[config.mk]
export PLATFORM = asap7
export DESIGN_NAME = div_result_bcd_flat
export DESIGN_NICKNAME = d
export VERILOG_FILES = /design/src/rtl/div_result_bcd_if.sv /design/src/rtl/div_result_bcd.sv /design/src/flat_wrapper.sv
export SDC_FILE = /design/constraint.sdc
export NUM_CORES = 1
export LEC_CHECK = 0
export CAP_MARGIN = 0
export CORE_ASPECT_RATIO = 1.2
export CORE_MARGIN = 3
export CORE_UTILIZATION = 50
export CORNER = BC
export CTS_BUF_LIST = BUFx8_ASAP7_75t_R BUFx16f_ASAP7_75t_R
export CTS_CLUSTER_SIZE = 8
export DETAILED_ROUTE_END_ITERATION = 8
export DONT_BUFFER_PORTS = 1
export PLACE_DENSITY_LB_ADDON = 0.3
export SYNTH_ARGS = -nofsm -noshare
export SYNTH_HDL_FRONTEND = slang
export SYNTH_SLANG_ARGS = --single-unit
[constraint.sdc]
# times in ps, capacitances in fF
create_clock -name clk -period 200 [get_ports clk]
set_input_delay 50 -clock clk [delete_from_list [all_inputs] [get_ports clk]]
set_output_delay 50 -clock clk [all_outputs]
set_load 10 [all_outputs]
[src/rtl/div_result_bcd_if.sv]
// Handshake and data bundle between a signed divider and the BCD result converter.
// The slave modport is the converter's view; the master modport is the divider/consumer side.
interface div_result_bcd_if #(
  parameter int unsigned WIDTH  = 16,
  parameter int unsigned DIGITS = 5
);
  logic                  in_valid;
  logic                  in_ready;
  logic [WIDTH-1:0]      quotient;
  logic [WIDTH-1:0]      remainder;
  logic                  out_valid;
  logic                  out_ready;
  logic                  q_sign;
  logic [4*DIGITS-1:0]   q_bcd;
  logic                  r_sign;
  logic [4*DIGITS-1:0]   r_bcd;

  modport slave (
    input  in_valid, quotient, remainder, out_ready,
    output in_ready, out_valid, q_sign, q_bcd, r_sign, r_bcd
  );

  modport master (
    output in_valid, quotient, remainder, out_ready,
    input  in_ready, out_valid, q_sign, q_bcd, r_sign, r_bcd
  );
endinterface

[src/rtl/div_result_bcd.sv]
// Converts a signed quotient/remainder pair to sign + packed-BCD magnitude using
// WIDTH double-dabble steps on both operands in parallel.
module div_result_bcd #(
  parameter int unsigned WIDTH  = 16,
  parameter int unsigned DIGITS = 5
) (
  input  logic                clk,
  input  logic                rst_n,
  div_result_bcd_if.slave     bus
);

  localparam int unsigned BcdW = 4 * DIGITS;
  localparam int unsigned CntW = $clog2(WIDTH + 1);
  localparam logic [CntW-1:0] LastStep = CntW'(WIDTH - 1);

  typedef enum logic [1:0] {StIdle, StConv, StDone} state_e;

  state_e            state_q, state_d;
  logic [CntW-1:0]   cnt_q;
  logic [WIDTH-1:0]  q_mag_q, r_mag_q;
  logic [BcdW-1:0]   q_acc_q, r_acc_q;
  logic              q_neg_q, r_neg_q;
  logic              q_sign_q, r_sign_q;
  logic [BcdW-1:0]   q_bcd_q, r_bcd_q;
  logic [BcdW-1:0]   q_step, r_step;

  // |x| as unsigned; the most negative value maps to 2^(WIDTH-1).
  function automatic logic [WIDTH-1:0] magnitude(input logic [WIDTH-1:0] x);
    return x[WIDTH-1] ? (~x + 1'b1) : x;
  endfunction

  function automatic logic [BcdW-1:0] dabble_step(input logic [BcdW-1:0] acc, input logic in_bit);
    logic [BcdW-1:0] adj;
    adj = acc;
    for (int unsigned i = 0; i < DIGITS; i++) begin
      if (acc[4*i +: 4] >= 4'd5) adj[4*i +: 4] = acc[4*i +: 4] + 4'd3;
    end
    return {adj[BcdW-2:0], in_bit};
  endfunction

  assign q_step = dabble_step(q_acc_q, q_mag_q[WIDTH-1]);
  assign r_step = dabble_step(r_acc_q, r_mag_q[WIDTH-1]);

  always_ff @(posedge clk) begin
    if (!rst_n) state_q <= StIdle;
    else        state_q <= state_d;
  end

  always_comb begin
    state_d = state_q;
    unique case (state_q)
      StIdle:  if (bus.in_valid)       state_d = StConv;
      StConv:  if (cnt_q == LastStep)  state_d = StDone;
      StDone:  if (bus.out_ready)      state_d = StIdle;
      default:                         state_d = StIdle;
    endcase
  end

  always_comb begin
    bus.in_ready  = (state_q == StIdle);
    bus.out_valid = (state_q == StDone);
  end

  assign bus.q_sign = q_sign_q;
  assign bus.q_bcd  = q_bcd_q;
  assign bus.r_sign = r_sign_q;
  assign bus.r_bcd  = r_bcd_q;

  always_ff @(posedge clk) begin
    if (!rst_n) begin
      cnt_q    <= '0;
      q_mag_q  <= '0;
      r_mag_q  <= '0;
      q_acc_q  <= '0;
      r_acc_q  <= '0;
      q_neg_q  <= 1'b0;
      r_neg_q  <= 1'b0;
      q_sign_q <= 1'b0;
      r_sign_q <= 1'b0;
      q_bcd_q  <= '0;
      r_bcd_q  <= '0;
    end else begin
      unique case (state_q)
        StIdle: begin
          if (bus.in_valid) begin
            q_mag_q <= magnitude(bus.quotient);
            r_mag_q <= magnitude(bus.remainder);
            // A negative value is never zero, so the raw MSB is already the reported sign.
            q_neg_q <= bus.quotient[WIDTH-1];
            r_neg_q <= bus.remainder[WIDTH-1];
            q_acc_q <= '0;
            r_acc_q <= '0;
            cnt_q   <= '0;
          end
        end
        StConv: begin
          q_acc_q <= q_step;
          r_acc_q <= r_step;
          q_mag_q <= {q_mag_q[WIDTH-2:0], 1'b0};
          r_mag_q <= {r_mag_q[WIDTH-2:0], 1'b0};
          cnt_q   <= cnt_q + 1'b1;
          // Outputs only move on DONE entry, so they stay frozen while the consumer stalls.
          if (cnt_q == LastStep) begin
            q_bcd_q  <= q_step;
            r_bcd_q  <= r_step;
            q_sign_q <= q_neg_q;
            r_sign_q <= r_neg_q;
          end
        end
        default: ;
      endcase
    end
  end

endmodule
[src/flat_wrapper.sv]
// flat-port wrapper written by rule: the top's interface ports become plain ports
module div_result_bcd_flat 
#(
  parameter int unsigned WIDTH  = 16,
  parameter int unsigned DIGITS = 5
)
  (clk, rst_n, bus_in_valid, bus_quotient, bus_remainder, bus_out_ready, bus_in_ready, bus_out_valid, bus_q_sign, bus_q_bcd, bus_r_sign, bus_r_bcd);
  div_result_bcd_if #(.WIDTH(WIDTH), .DIGITS(DIGITS)) bus_i ();
  input  logic clk;
  input  logic rst_n;
  input wire logic [$bits(bus_i.in_valid)-1:0] bus_in_valid;
  input wire logic [$bits(bus_i.quotient)-1:0] bus_quotient;
  input wire logic [$bits(bus_i.remainder)-1:0] bus_remainder;
  input wire logic [$bits(bus_i.out_ready)-1:0] bus_out_ready;
  output wire logic [$bits(bus_i.in_ready)-1:0] bus_in_ready;
  output wire logic [$bits(bus_i.out_valid)-1:0] bus_out_valid;
  output wire logic [$bits(bus_i.q_sign)-1:0] bus_q_sign;
  output wire logic [$bits(bus_i.q_bcd)-1:0] bus_q_bcd;
  output wire logic [$bits(bus_i.r_sign)-1:0] bus_r_sign;
  output wire logic [$bits(bus_i.r_bcd)-1:0] bus_r_bcd;
  assign bus_i.in_valid = bus_in_valid;
  assign bus_i.quotient = bus_quotient;
  assign bus_i.remainder = bus_remainder;
  assign bus_i.out_ready = bus_out_ready;
  assign bus_in_ready = bus_i.in_ready;
  assign bus_out_valid = bus_i.out_valid;
  assign bus_q_sign = bus_i.q_sign;
  assign bus_q_bcd = bus_i.q_bcd;
  assign bus_r_sign = bus_i.r_sign;
  assign bus_r_bcd = bus_i.r_bcd;
  div_result_bcd #(.WIDTH(WIDTH), .DIGITS(DIGITS)) u_core (.clk(clk), .rst_n(rst_n), .bus(bus_i));
endmodule
# --- Word-level counts from Yosys, hierarchy flattened ---
# Cells that the tools add are included.
classes:
  n_eq_ne: 6
  add_sub_neg: 13
  magnitude_cmp: 10
  n_reduce_logical: 6
  bitwise: 2
  muxes: 25
ops:
  columns: ["op", "n"]
  rows:
  - ["one-hot mux 20 bit (2 select lines)", 2]
  - ["two-way mux 16 bit", 4]
  - ["one-hot mux 16 bit (2 select lines)", 2]
  - [">= comparator 4 x 3 -> 1 bit (second input constant)", 10]
  - ["adder 16 x 1 -> 16 bit (second input constant)", 2]
  - ["adder 4 x 2 -> 4 bit (second input constant)", 8]
  - ["two-way mux 4 bit", 8]
  - ["NOT 16 bit", 2]
  - ["two-way mux 20 bit", 1]
  - ["one-hot mux 5 bit (2 select lines)", 1]
  - ["adder 3 x 2 -> 3 bit (second input constant)", 2]
  - ["two-way mux 2 bit", 3]
  - ["two-way mux 3 bit", 2]
  - ["one-hot mux 2 bit (3 select lines)", 1]
  - ["AND reduction 2 bit", 3]
  - ["adder 5 x 1 -> 5 bit (second input constant)", 1]
  - ["equality test 5 x 4 -> 1 bit (second input constant)", 1]
  - ["two-way mux 5 bit", 1]
  - ["inequality test 2 bit (second input constant)", 2]
  - ["AND reduction 3 bit", 1]
  - ["equality test 2 x 1 -> 1 bit (second input constant)", 1]
  - ["equality test 2 bit (second input constant)", 1]
  - ["logical NOT 2 bit", 1]
  - ["inequality test 2 x 1 -> 1 bit (second input constant)", 1]
  - ["nonzero test 2 bit", 1]
totals:
  register_bits: 123
  elab_cells: 74

# --- Logic depth before layout (Yosys ltp) ---
# Gate-level depths: netlist of the first run.
logic_depth:
  depth_word: 5
  mapped_depth: 7
  depth_no_buf: 4

# --- Worst setup path before layout of the first run ---
# OpenSTA, ideal clock, no wires.
synth_timing:
  path_type: "register to register"
  from: "register u_core.state_q[0]"
  to: "register u_core.q_mag_q[12]"
  arrival_ps: 178.6
  path_buffers: 3
  required_ps: 184.8
  setup_slack_ps: 6.2
  stages_incl_launch_ff: 8
  synth_period_minus_slack_ps: 193.8
  cell_sequence: "DFFHQNx1 -> INVx1 -> BUFx3 -> AO21x1 -> BUFx2 -> BUFx2 -> OAI21x1 -> OA211x2"
synth_via:
  elab_chain_cells: 3
  elab_cells_between_ends: 6
  classes_between: "eq/ne: 2; mux: 1; reduce/logical: 3"
synth_lines:
  columns: ["element", "line", "source"]
  rows:
  - ["start: declaration", "div_result_bcd.sv:18", "state_e state_q, state_d;"]
  - ["start signal: assignment", "div_result_bcd.sv:45", "if (!rst_n) state_q <= StIdle;"]
  - ["start signal: assignment", "div_result_bcd.sv:46", "else state_q <= state_d;"]
  - ["equality test 2 x 1 -> 1 bit or logical NOT 2 bit (tied branches)", "div_result_bcd.sv:83", "unique case (state_q)"]
  - ["nonzero test 2 bit (no line) or inequality test 2 bit (tied branches)", null, null]
  - ["AND reduction 2 bit (no line)", null, null]
  - ["end signal: assignment", "div_result_bcd.sv:86", "q_mag_q <= magnitude(bus.quotient);"]
  - ["end signal: assignment", "div_result_bcd.sv:99", "q_mag_q <= {q_mag_q[WIDTH-2:0], 1'b0};"]
  - ["end: declaration", "div_result_bcd.sv:20", "logic [WIDTH-1:0] q_mag_q, r_mag_q;"]
# Parallel ways exist; a longest one is shown, timed or not.
# A chain may end at the register's enable or synchronous reset.

# --- Final worst setup path of the first run ---
layout_timing:
  from: "register u_core.state_q[1]"
  to: "output port bus_in_ready"
layout_via:
  elab_chain_cells: 1
layout_lines:
  columns: ["element", "line", "source"]
  rows:
  - ["logical NOT 2 bit", "div_result_bcd.sv:60", "bus.in_ready = (state_q == StIdle);"]
  - ["end: declaration", "flat_wrapper.sv:15", "output wire logic [$bits(bus_i.in_ready)-1:0] bus_in_ready;"]
# Every way passes these cells.

==> reports/qor.yml, run 1 <==
status: "finished with violations"
failed_checks: "negative setup slack"
coreArea_um2: 196
p_per_area_mw_per_mm2: 22600
ios: 80
start_kind: "register"
fmax_mhz: 4980
yosys.area.top_type_share: 0.353
clock_sinks: 123
avgViaCountPerCell: 7.44
synth_top_area_cell: "DFFHQNx1"
wl_um: 2140
slew_headroom: 0.754
synthFlopType: "DFFHQNx1"
finalCritPeriodShare: 1.00
drive_gt1_frac: 0.367
setup_slack_ps: -0.946
clk_latency_ps: 60
ant_nets: 0
clockPowerShare: 0.524
stdcell_area_um2: 112
rsz0062_at_grt: "true"
multi_input_area_um2: 57.5
wl_per_cell_um: 2.34
chipWidth_um: 19.0
slowest_stage: "DFFHQNx1"
power.internal_mw: 1.97
seq_area_frac_synth: 0.353
grt_pass1_vias: 6383
startpoint: "u_core.state_q[1]$_SDFFE_PN0P_"
finalHoldViolCount: 0
antennaDiodeCount: 0
switching_share: 0.223
dp_slack_ps: 5.55
combPwrFrac: 0.087
clock_skew_ps: 9.36
place_area_um2: 103
cp_top_family: "flip-flops"
grt_start_max_net_pins: 81
fp.dieH_um: 21.6
gp_congestion: 0.542
nNetsFinal: 828
grt_util_all_layers: 0.0619
switchingPower_mw: 0.564
ys_top_cells_by_area: "DFFHQNx1, OA211x2, OA21x2, AO21x1, AOI21x1"
min_period_ps: 201
synth_cells: 779
first_iter_violations: 165
regArea_um2: 35.9
initial_core_util: 0.518
path_class: "reg -> out"
cts_tree: "built"
endpoint: "bus_in_ready"
cts.clk_slew.worst_paths_ps: 9
first_pass_iters: 4
crit_chain: "BUFx3 > BUFx6f > AND2x4"
postSynthAreaPerCell_um2: 0.130
finalMaxSlewViolations: 0
hpwlAfterDp_um: 1530
drcViolationCount: 0
dp.cells: 866
vias: 6807
cts_max_level: 4
worstReg2RegStart: "u_core.state_q[1]$_SDFFE_PN0P_"
timing.rr.end: "u_core.r_acc_q[16]$_SDFFE_PN0P_"
p_leak_nw: 75.1
grt_pass1_wl_um: 3310
worstPathArrival_ps: 151
fillers: 982
worst_slew_pin_slew_ps: 78.6
cap_violations: 0
synth_cell_types: 35
numCtsBuffers: 17
overflow: 0
required_ps: 150
worst-path-stages: 3
die-area_um2: 411
layout_common_cells: "DFFHQNx1, INVx1, AO21x1"
synth_fp_nets: 815
syn_to_final_growth_pct: 10.4
ir_drop_uv: 9140
r2r_cells: 7
fp-row-count: 56
slowest_delay_ps: 41
ff2ff_setup_slack_ps: 6
hold_class: "in -> reg"
p_seq_frac: 0.389
ys_seq_elements: 123
fin_setup_tns_ps: -0.946
setup_violations: 1
syn_area_um2: 101
yosys_warnings: 1
clockRootBuffer: "BUFx8"
fin_cells: 915
portBuffers: 0
worst-path-buf-inv: 2
ys_async_sr_fraction: 0
clockBufferDepth: 2
crit_path_max_fanout: 3
worst_setup_path_end_kind: "output pin"
mostFrequentLayoutCell: "DFFHQNx1"
-- state kept, by name, summed over array words and instances (netlist names) --
signal / flops
u_core.q_acc_q: 20
u_core.cnt_q: 5
u_core.bus.q_sign: 1
u_core.q_neg_q: 1
u_core.r_acc_q: 20
u_core.bus.r_sign: 1
u_core.r_neg_q: 1
u_core.bus.r_bcd: 20
u_core.r_mag_q: 16
u_core.q_mag_q: 16
u_core.bus.q_bcd: 20
u_core.state_q: 2
-- through the flow --
step	power, mW	util	hold WS [ps]
after global routing	2.59	0.572	0.855
after floorplan	1.21	-	37.7
after detailed placement	1.22	0.528	40.3
after global placement	1.22	0.528	39.3
final	2.53	0.572	1.25
after CTS	2.53	0.567	0.796
-- layout make-up --
type / instances / share of cell area
tap: 112 / 0.0291
sequential: 123 / 0.320
inverter: 83 / 0.0327
clock inverter: 10 / 0.00494
timing repair buffer: 50 / 0.0451
multi-input combinational: 517 / 0.513
clock buffer: 20 / 0.0546
-- synth_stat cells, drive strengths merged (11+ instances only) --
cell type    n
AND2        56
OA21        48
INV         83
AO21        51
AO32        11
XNOR2       21
OAI22       20
DFFHQN     123
AOI21       38
NAND2       45
AND3        30
NOR2        19
OR3         25
OR2         24
BUF         56
OR4         14
OA211       42
AOI211      21
-- worst min-delay path by stage --
stage	slack [ps]	from	to	cells after the start
floorplan	38	u_core.cnt_q[3]$_SDFFE_PN0P_	u_core.cnt_q[3]$_SDFFE_PN0P_	1
global placement	39	u_core.cnt_q[3]$_SDFFE_PN0P_	u_core.cnt_q[3]$_SDFFE_PN0P_	1
detailed placement	40	u_core.cnt_q[3]$_SDFFE_PN0P_	u_core.cnt_q[3]$_SDFFE_PN0P_	1
CTS	0.8	rst_n	u_core.r_mag_q[0]$_SDFFE_PN0P_	1
global route	0.9	bus_remainder[9]	u_core.r_mag_q[9]$_SDFFE_PN0P_	2
finish	1	bus_remainder[9]	u_core.r_mag_q[9]$_SDFFE_PN0P_	2
-- routing by layer --
layer  part of all wire  global-route usage  routed length (µm)
M7                    0                   0                   0
M6                    0                   0                   0
M5                0.022              0.0139                  48
M4                 0.13              0.0371                 278
M3                 0.48               0.121                1030
M2                 0.36               0.129                 780
-- repair_timing --
item	4_1_cts	5_1_grt
gates resized for setup	4	7
pin swaps	1	3
hold buffers	3	1
setup buffers	6	6
hold endpoints to repair	3	2
endpoints found under the setup margin	2	24
gates cloned	1	2
-- power groups by stage --
stage / Sequential, mW / Clock (mW) / Combinational [mW]
finish: 0.984 / 1.33 / 0.221
global route: 0.983 / 1.37 / 0.230
CTS: 0.985 / 1.33 / 0.218
detailed placement: 1.01 / 0 / 0.213
global placement: 1.01 / 0 / 0.211
floorplan: 1.01 / 0 / 0.207
-- kinds of logic after synthesis --
family,after synthesis,synth area share
XOR/XNOR,31,0.0490
flip-flops,123,0.353
AND/OR/NAND/NOR,228,0.208
buffers and inverters,139,0.0813
AO/OA/AOI/OAI,258,0.308
No activity file was read; power rests on OpenSTA's default activity.
==> run 2, diff against run 1 <==
--- a/config.mk
+++ b/config.mk
@@ -6,7 +6,6 @@
 export NUM_CORES = 1
 export LEC_CHECK = 0
 export CAP_MARGIN = 0
-export CORE_ASPECT_RATIO = 1.2
 export CORE_MARGIN = 3
 export CORE_UTILIZATION = 50
 export CORNER = BC
==> run 2 against run 1 <==
The run ends with negative hold slack, negative setup slack unresolved. Via count grew 2.4%. Core utilization grew 0.62 points. Hold slack lost 4.1 ps. Clock skew grew 0.31 ps. Worst setup slack lost 8.8 ps. Register-to-register slack lost 9.6 ps. Sequential cell count is the same.
==> reports/qor.yml, run 2 (synthesis results as in run 1) <==
route.m3.wl_um: 993  # was 1030 µm
clockRootBuffer: "BUFx8"  # unchanged
worst_slew_pin_slew_ps: 136  # was 78.6 ps
coreArea_um2: 196  # about the same
first_iter_violations: 220  # was 165
clockPowerShare: 0.546  # was 0.524
fillers: 944  # was 982
first_pass_iters: 4  # unchanged
ff2ff_setup_slack_ps: -3  # was 6 ps
switchingPower_mw: 0.596  # was 0.564 mW
fp.dieH_um: 20.2  # was 21.6 µm
numCtsBuffers: 17  # unchanged
fin_setup_tns_ps: -27.4  # was -0.946 ps
drive_gt1_frac: 0.368  # was 0.367
status: "finished with violations"  # unchanged
grt_util_all_layers: 0.0613  # was 0.0619
p_per_area_mw_per_mm2: 23500  # was 22600 mW/mm²
min_from: "rst_n"  # was bus_remainder[9]
r2r_cells: 5  # was 7
failed_checks: "negative hold slack, negative setup slack"  # was negative setup slack
mostFrequentLayoutCell: "DFFHQNx1"  # unchanged
die-area_um2: 410  # was 411 µm²
initial_core_util: 0.519  # was 0.518
clock_skew_ps: 9.67  # was 9.36 ps
grt_pass1_vias: 6578  # was 6383
worstHoldEndpoint: "u_core.q_mag_q[0]$_SDFFE_PN0P_"  # was u_core.r_mag_q[9]$_SDFFE_PN0P_
gp_congestion: 0.549  # was 0.542
combPwrFrac: 0.085  # was 0.087
finalHoldViolCount: 2  # was 0
drcViolationCount: 0  # unchanged
hold_class: "in -> reg"  # unchanged
cap_violations: 0  # unchanged
timing.rr.end: "u_core.bus.r_bcd[17]$_SDFFE_PN0P_"  # was u_core.r_acc_q[16]$_SDFFE_PN0P_
wl_per_cell_um: 2.36  # was 2.34 µm
switching_share: 0.224  # was 0.223
power.internal_mw: 2.07  # was 1.97 mW
m2Wirelength_um: 816  # was 780 µm
chipWidth_um: 20.2  # was 19.0 µm
cts_max_level: 4  # unchanged
min_period_ps: 210  # was 201 ps
portBuffers: 0  # unchanged
slew_headroom: 0.576  # was 0.754
cts.clk_slew.worst_paths_ps: 10  # was 9 ps
clockBufferDepth: 2  # unchanged
hpwlAfterDp_um: 1510  # was 1530 µm
finalCritPeriodShare: 1.05  # was 1.00
nNetsFinal: 830  # was 828
grt_pass1_wl_um: 3290  # was 3310 µm
syn_to_final_growth_pct: 11.4  # was 10.4%
ant_nets: 0  # unchanged
vias: 6973  # was 6807
path_class: "reg -> out"  # unchanged
crit_path_max_fanout: 4  # was 3
overflow: 0  # unchanged
worst_setup_path_end_kind: "output pin"  # unchanged
wl_um: 2150  # was 2140 µm
p_seq_frac: 0.369  # was 0.389
ir_drop_uv: 9350  # was 9140 µV
finalMaxSlewViolations: 0  # unchanged
clock_sinks: 123  # unchanged
ios: 80  # unchanged
cts_tree: "built"  # unchanged
hold_slack_ps: -2.82  # was 1.25 ps
route.m4.wl_um: 263  # was 278 µm
p_leak_nw: 76.7  # was 75.1 nW
final_util: 0.578  # was 0.572
required_ps: 150  # about the same
setup_violations: 8  # was 1
min_path_cells: 1  # was 2
rsz0062_at_grt: "true"  # unchanged
fp-row-count: 51  # was 56
antennaDiodeCount: 0  # unchanged
worstReg2RegStart: "u_core.state_q[0]$_SDFFE_PN0P_"  # was u_core.state_q[1]$_SDFFE_PN0P_
worstPathArrival_ps: 160  # was 151 ps
fmax_mhz: 4770  # was 4980 MHz
clk_latency_ps: 62  # was 60 ps
layout_common_cells: "DFFHQNx1, INVx1, AO21x1"  # unchanged
start_kind: "register"  # unchanged
top_layer: "M6"  # was M5
grt_start_max_net_pins: 80  # was 81
avgViaCountPerCell: 7.67  # was 7.44
setup_slack_ps: -9.74  # was -0.946 ps
==> run 2: layout make-up <==
type / instances / area, µm² / area share
Clock inverter: 10 / 0.627 / 0.00555
Tap cell: 102 / 2.97 / 0.0263
Multi-Input combinational cell: 517 / 57.5 / 0.509
Sequential cell: 123 / 35.9 / 0.317
Clock buffer: 22 / 6.77 / 0.0598
Timing Repair Buffer: 52 / 5.67 / 0.0502
Inverter: 83 / 3.65 / 0.0322
==> run 2: worst max path at each step <==
stage                                        start                         endpoint  slack (ps)  cells past startpoint
CTS                 u_core.state_q[1]$_SDFFE_PN0P_                    bus_out_valid          -6                      3
floorplan           u_core.state_q[0]$_SDFFE_PN0P_  u_core.q_mag_q[12]$_SDFFE_PN0P_           6                      7
finish              u_core.state_q[1]$_SDFFE_PN0P_                    bus_out_valid         -10                      3
global route        u_core.state_q[1]$_SDFFE_PN0P_                    bus_out_valid         -16                      3
detailed placement    u_core.cnt_q[2]$_SDFFE_PN0P_   u_core.bus.q_sign$_SDFFE_PN0P_           7                      6
global placement      u_core.cnt_q[2]$_SDFFE_PN0P_   u_core.bus.r_sign$_SDFFE_PN0P_           8                      6
==> run 2: layer usage <==
metal | vias to the layer above | GRT usage
M1 | 2747 | -
M2 | 3785 | 0.131
M3 | 386 | 0.117
M4 | 53 | 0.0332
M5 | 2 | 0.0181
M6 | 0 | 0
M7 | - | 0
==> run 2: timing repair <==
item	in CTS	in global routing
endpoints found under the hold margin	4	2
resized for setup	6	6
hold buffers	2	2
endpoints found under the setup margin	2	13
setup buffers	3	8
pin swaps	0	7
gates cloned	0	4
==> run 2: stage by stage <==
step	instance area, µm²	power [mW]	setup slack [ps]	hold slack [ps]	cells
final	113	2.66	-9.74	-2.82	909
after global routing	113	2.72	-16.1	0.161	909
after CTS	111	2.66	-6.38	0.524	895
after detailed placement	103	1.23	7.27	40.1	858
after global placement	103	1.22	8.43	39.2	858
after floorplan	101	1.21	6.25	37.7	779
==> run 2: power by group through the flow <==
stage | clock network [mW] | registers [mW] | logic [mW]
after floorplan | 0 | 1.01 | 0.207
after detailed placement | 0 | 1.01 | 0.219
after global placement | 0 | 1.01 | 0.217
after CTS | 1.46 | 0.984 | 0.221
after global routing | 1.50 | 0.983 | 0.236
final | 1.45 | 0.983 | 0.227
==> run 2: worst max-delay path, cell delays in order (launching register included) <==
cell and delay (ps):
DFFHQNx1 45, INVx1 14, BUFx3 16, AND2x4 20
==> run 3, diff against run 2 <==
--- a/config.mk
+++ b/config.mk
@@ -7,12 +7,13 @@
 export LEC_CHECK = 0
 export CAP_MARGIN = 0
 export CORE_MARGIN = 3
-export CORE_UTILIZATION = 50
+export CORE_UTILIZATION = 64
 export CORNER = BC
 export CTS_BUF_LIST = BUFx8_ASAP7_75t_R BUFx16f_ASAP7_75t_R
 export CTS_CLUSTER_SIZE = 8
 export DETAILED_ROUTE_END_ITERATION = 8
 export DONT_BUFFER_PORTS = 1
+export GPL_ROUTABILITY_DRIVEN = 0
 export PLACE_DENSITY_LB_ADDON = 0.3
 export SYNTH_ARGS = -nofsm -noshare
 export SYNTH_HDL_FRONTEND = slang
==> constraint.sdc (replaced) <==
# times in ps, capacitances in fF
create_clock -name clk -period 200 [get_ports clk]
set_input_delay 20 -clock clk [delete_from_list [all_inputs] [get_ports clk]]
set_output_delay 20 -clock clk [all_outputs]
set_load 10 [all_outputs]
==> run 3 against run 2 <==
The run now ends clean. Final cell count up 4.5%. Global-route usage up 1.5 points. Sequential power about the same. Final area up 1.6%. Hold slack better by 3.9 ps. Register-to-register slack better by 6 ps. Via count up 6.5%. Largest cell class unchanged.
==> reports/qor.yml, run 3 (synthesis results as in run 1) <==
status: "complete, no violations"  # was finished with violations
cp_top_family: "simple AND/OR/NAND/NOR gates"  # was flip-flops
setup_slack_ps: 2.27  # was -9.74 ps
finalCritPeriodShare: 0.989  # was 1.05
cts_tree: "built"  # unchanged
die-area_um2: 346  # was 410 µm²
path_class: "reg -> reg"  # was reg -> out
fmax_mhz: 5060  # was 4770 MHz
cap_violations: 0  # unchanged
vias: 7426  # was 6973
crit_path_max_fanout: 22  # was 4
wl_per_cell_um: 2.28  # was 2.36 µm
coreArea_um2: 152  # was 196 µm²
rsz0062_at_grt: "false"  # was true
dp_slack_ps: 5.87  # was 7.27 ps
slowest_stage: "DFFHQNx1"  # unchanged
fp-row-count: 45  # was 51
clk_latency_ps: 58  # was 62 ps
clockBufferDepth: 2  # unchanged
start_kind: "register"  # unchanged
fp.dieH_um: 18.6  # was 20.2 µm
grt_util_all_layers: 0.0762  # was 0.0613
cts.clk_slew.worst_paths_ps: 9  # was 10 ps
fin_setup_tns_ps: 0  # was -27.4 ps
antennaDiodeCount: 0  # unchanged
p_leak_nw: 75.7  # was 76.7 nW
cts_max_level: 4  # unchanged
ant_nets: 0  # unchanged
wl_um: 2170  # was 2150 µm
clockRootBuffer: "BUFx8"  # unchanged
ir_drop_uv: 8540  # was 9350 µV
hpwlAfterDp_um: 1450  # was 1510 µm
setup_violations: 0  # was 8
p_per_area_mw_per_mm2: 21900  # was 23500 mW/mm²
required_ps: 251  # was 150 ps
first_iter_violations: 170  # was 220
initial_core_util: 0.667  # was 0.519
avgViaCountPerCell: 7.82  # was 7.67
worst_slew_pin_slew_ps: 170  # was 136 ps
slew_headroom: 0.469  # was 0.576
overflow: 0  # unchanged
grt_pass1_vias: 6969  # was 6578
chipWidth_um: 18.6  # was 20.2 µm
grt_start_max_net_pins: 81  # was 80
mostFrequentLayoutCell: "DFFHQNx1"  # unchanged
drcViolationCount: 0  # unchanged
nNetsFinal: 886  # was 830
ios: 80  # unchanged
syn_to_final_growth_pct: 13.1  # was 11.4%
first_pass_iters: 4  # unchanged
worstPathArrival_ps: 248  # was 160 ps
worst-path-buf-inv: 1  # was 2
crit_chain: "OR4x1 > OR4x2 > BUFx6f > OR3x1 > OA211x2"  # was INVx1 > BUFx3 > AND2x4
layout_common_cells: "DFFHQNx1, INVx1, BUFx2"  # was DFFHQNx1, INVx1, AO21x1
numCtsBuffers: 17  # unchanged
drive_gt1_frac: 0.405  # was 0.368
hold_class: "in -> reg"  # unchanged
slowest_delay_ps: 41  # was 45 ps
finalMaxSlewViolations: 0  # unchanged
grt_pass1_wl_um: 3450  # was 3290 µm
clock_skew_ps: 3.94  # was 9.67 ps
worst_setup_path_end_kind: "register"  # was output pin
finalHoldViolCount: 0  # was 2
min_period_ps: 198  # was 210 ps
clock_sinks: 123  # unchanged
portBuffers: 0  # unchanged
run 3: cell types whose count changed in the layout (fill, tap and decap cells not counted), sizes merged:
cell / before / now
BUF: 74 / 128
INV: 93 / 92
run 3: cell type report:
type / count / area [µm²]
flip-flops and latches: 123 / 35.9
repair buffers: 108 / 8.98
fillers: 691 / 37.4
inverters: 83 / 3.67
clock buffers: 20 / 5.83
clock inverters: 9 / 0.437
well taps: 90 / 2.62
multi-input cells: 517 / 57.4
run 3: where the power goes:
group	total (mW)	switching, mW	internal, mW	leakage [nW]
logic	0.271	0.132	0.139	49.5
clock network	1.26	0.417	0.838	6.02
registers	0.985	0.0176	0.967	20.2
total	2.51	0.567	1.94	75.7
run 3: worst min-delay path, delay by kind of cell:
kind | cells | cell delay (ps)
buffers and inverters | 1 | 19
AO/OA/AOI/OAI | 2 | 28
run 3: path summary, 6_finish.rpt:
check	from	endpoint	slack (ps)	depth (start not counted)
worst max register to register	u_core.cnt_q[2]$_SDFFE_PN0P_	u_core.bus.q_bcd[11]$_SDFFE_PN0P_	2	5
worst max-delay path	u_core.cnt_q[2]$_SDFFE_PN0P_	u_core.bus.q_bcd[11]$_SDFFE_PN0P_	2	5
worst min register to register	u_core.cnt_q[3]$_SDFFE_PN0P_	u_core.cnt_q[3]$_SDFFE_PN0P_	42	1
worst min-delay path	bus_in_valid	u_core.r_mag_q[12]$_SDFFE_PN0P_	1	3
run 3: routing by layer:
metal / share of wire / GRT usage / up-vias / routed length [µm]
M7: 0 / 0 / - / 0
M6: 0 / 0 / 0 / 0
M5: 0.030 / 0.0190 / 0 / 65
M4: 0.13 / 0.0404 / 72 / 283
M3: 0.50 / 0.158 / 458 / 1090
M2: 0.34 / 0.152 / 4040 / 728
M1: - / - / 2856 / -
run 3: per-stage QoR:
| stage | instance area (µm²) | hold slack, ps | cells | total power [mW] | util |
|---|---|---|---|---|---|
| 2_1_floorplan | 101 | 27.8 | 779 | 1.21 | - |
| 3_3_place_gp | 103 | 28.7 | 842 | 1.22 | 0.674 |
| 3_5_place_dp | 103 | 28.7 | 842 | 1.22 | 0.674 |
| 4_1_cts | 114 | 0.259 | 946 | 2.51 | 0.751 |
| 5_1_grt | 115 | 0.00466 | 950 | 2.56 | 0.754 |
| 6_report | 115 | 1.04 | 950 | 2.51 | 0.754 |
run 3: timing repair:
action                                  4_1_cts  5_1_grt
resized for setup                             0        4
endpoints found under the setup margin        0       38
setup buffers                                 0        2
endpoints found under the hold margin        88        6
hold buffers                                 75        2
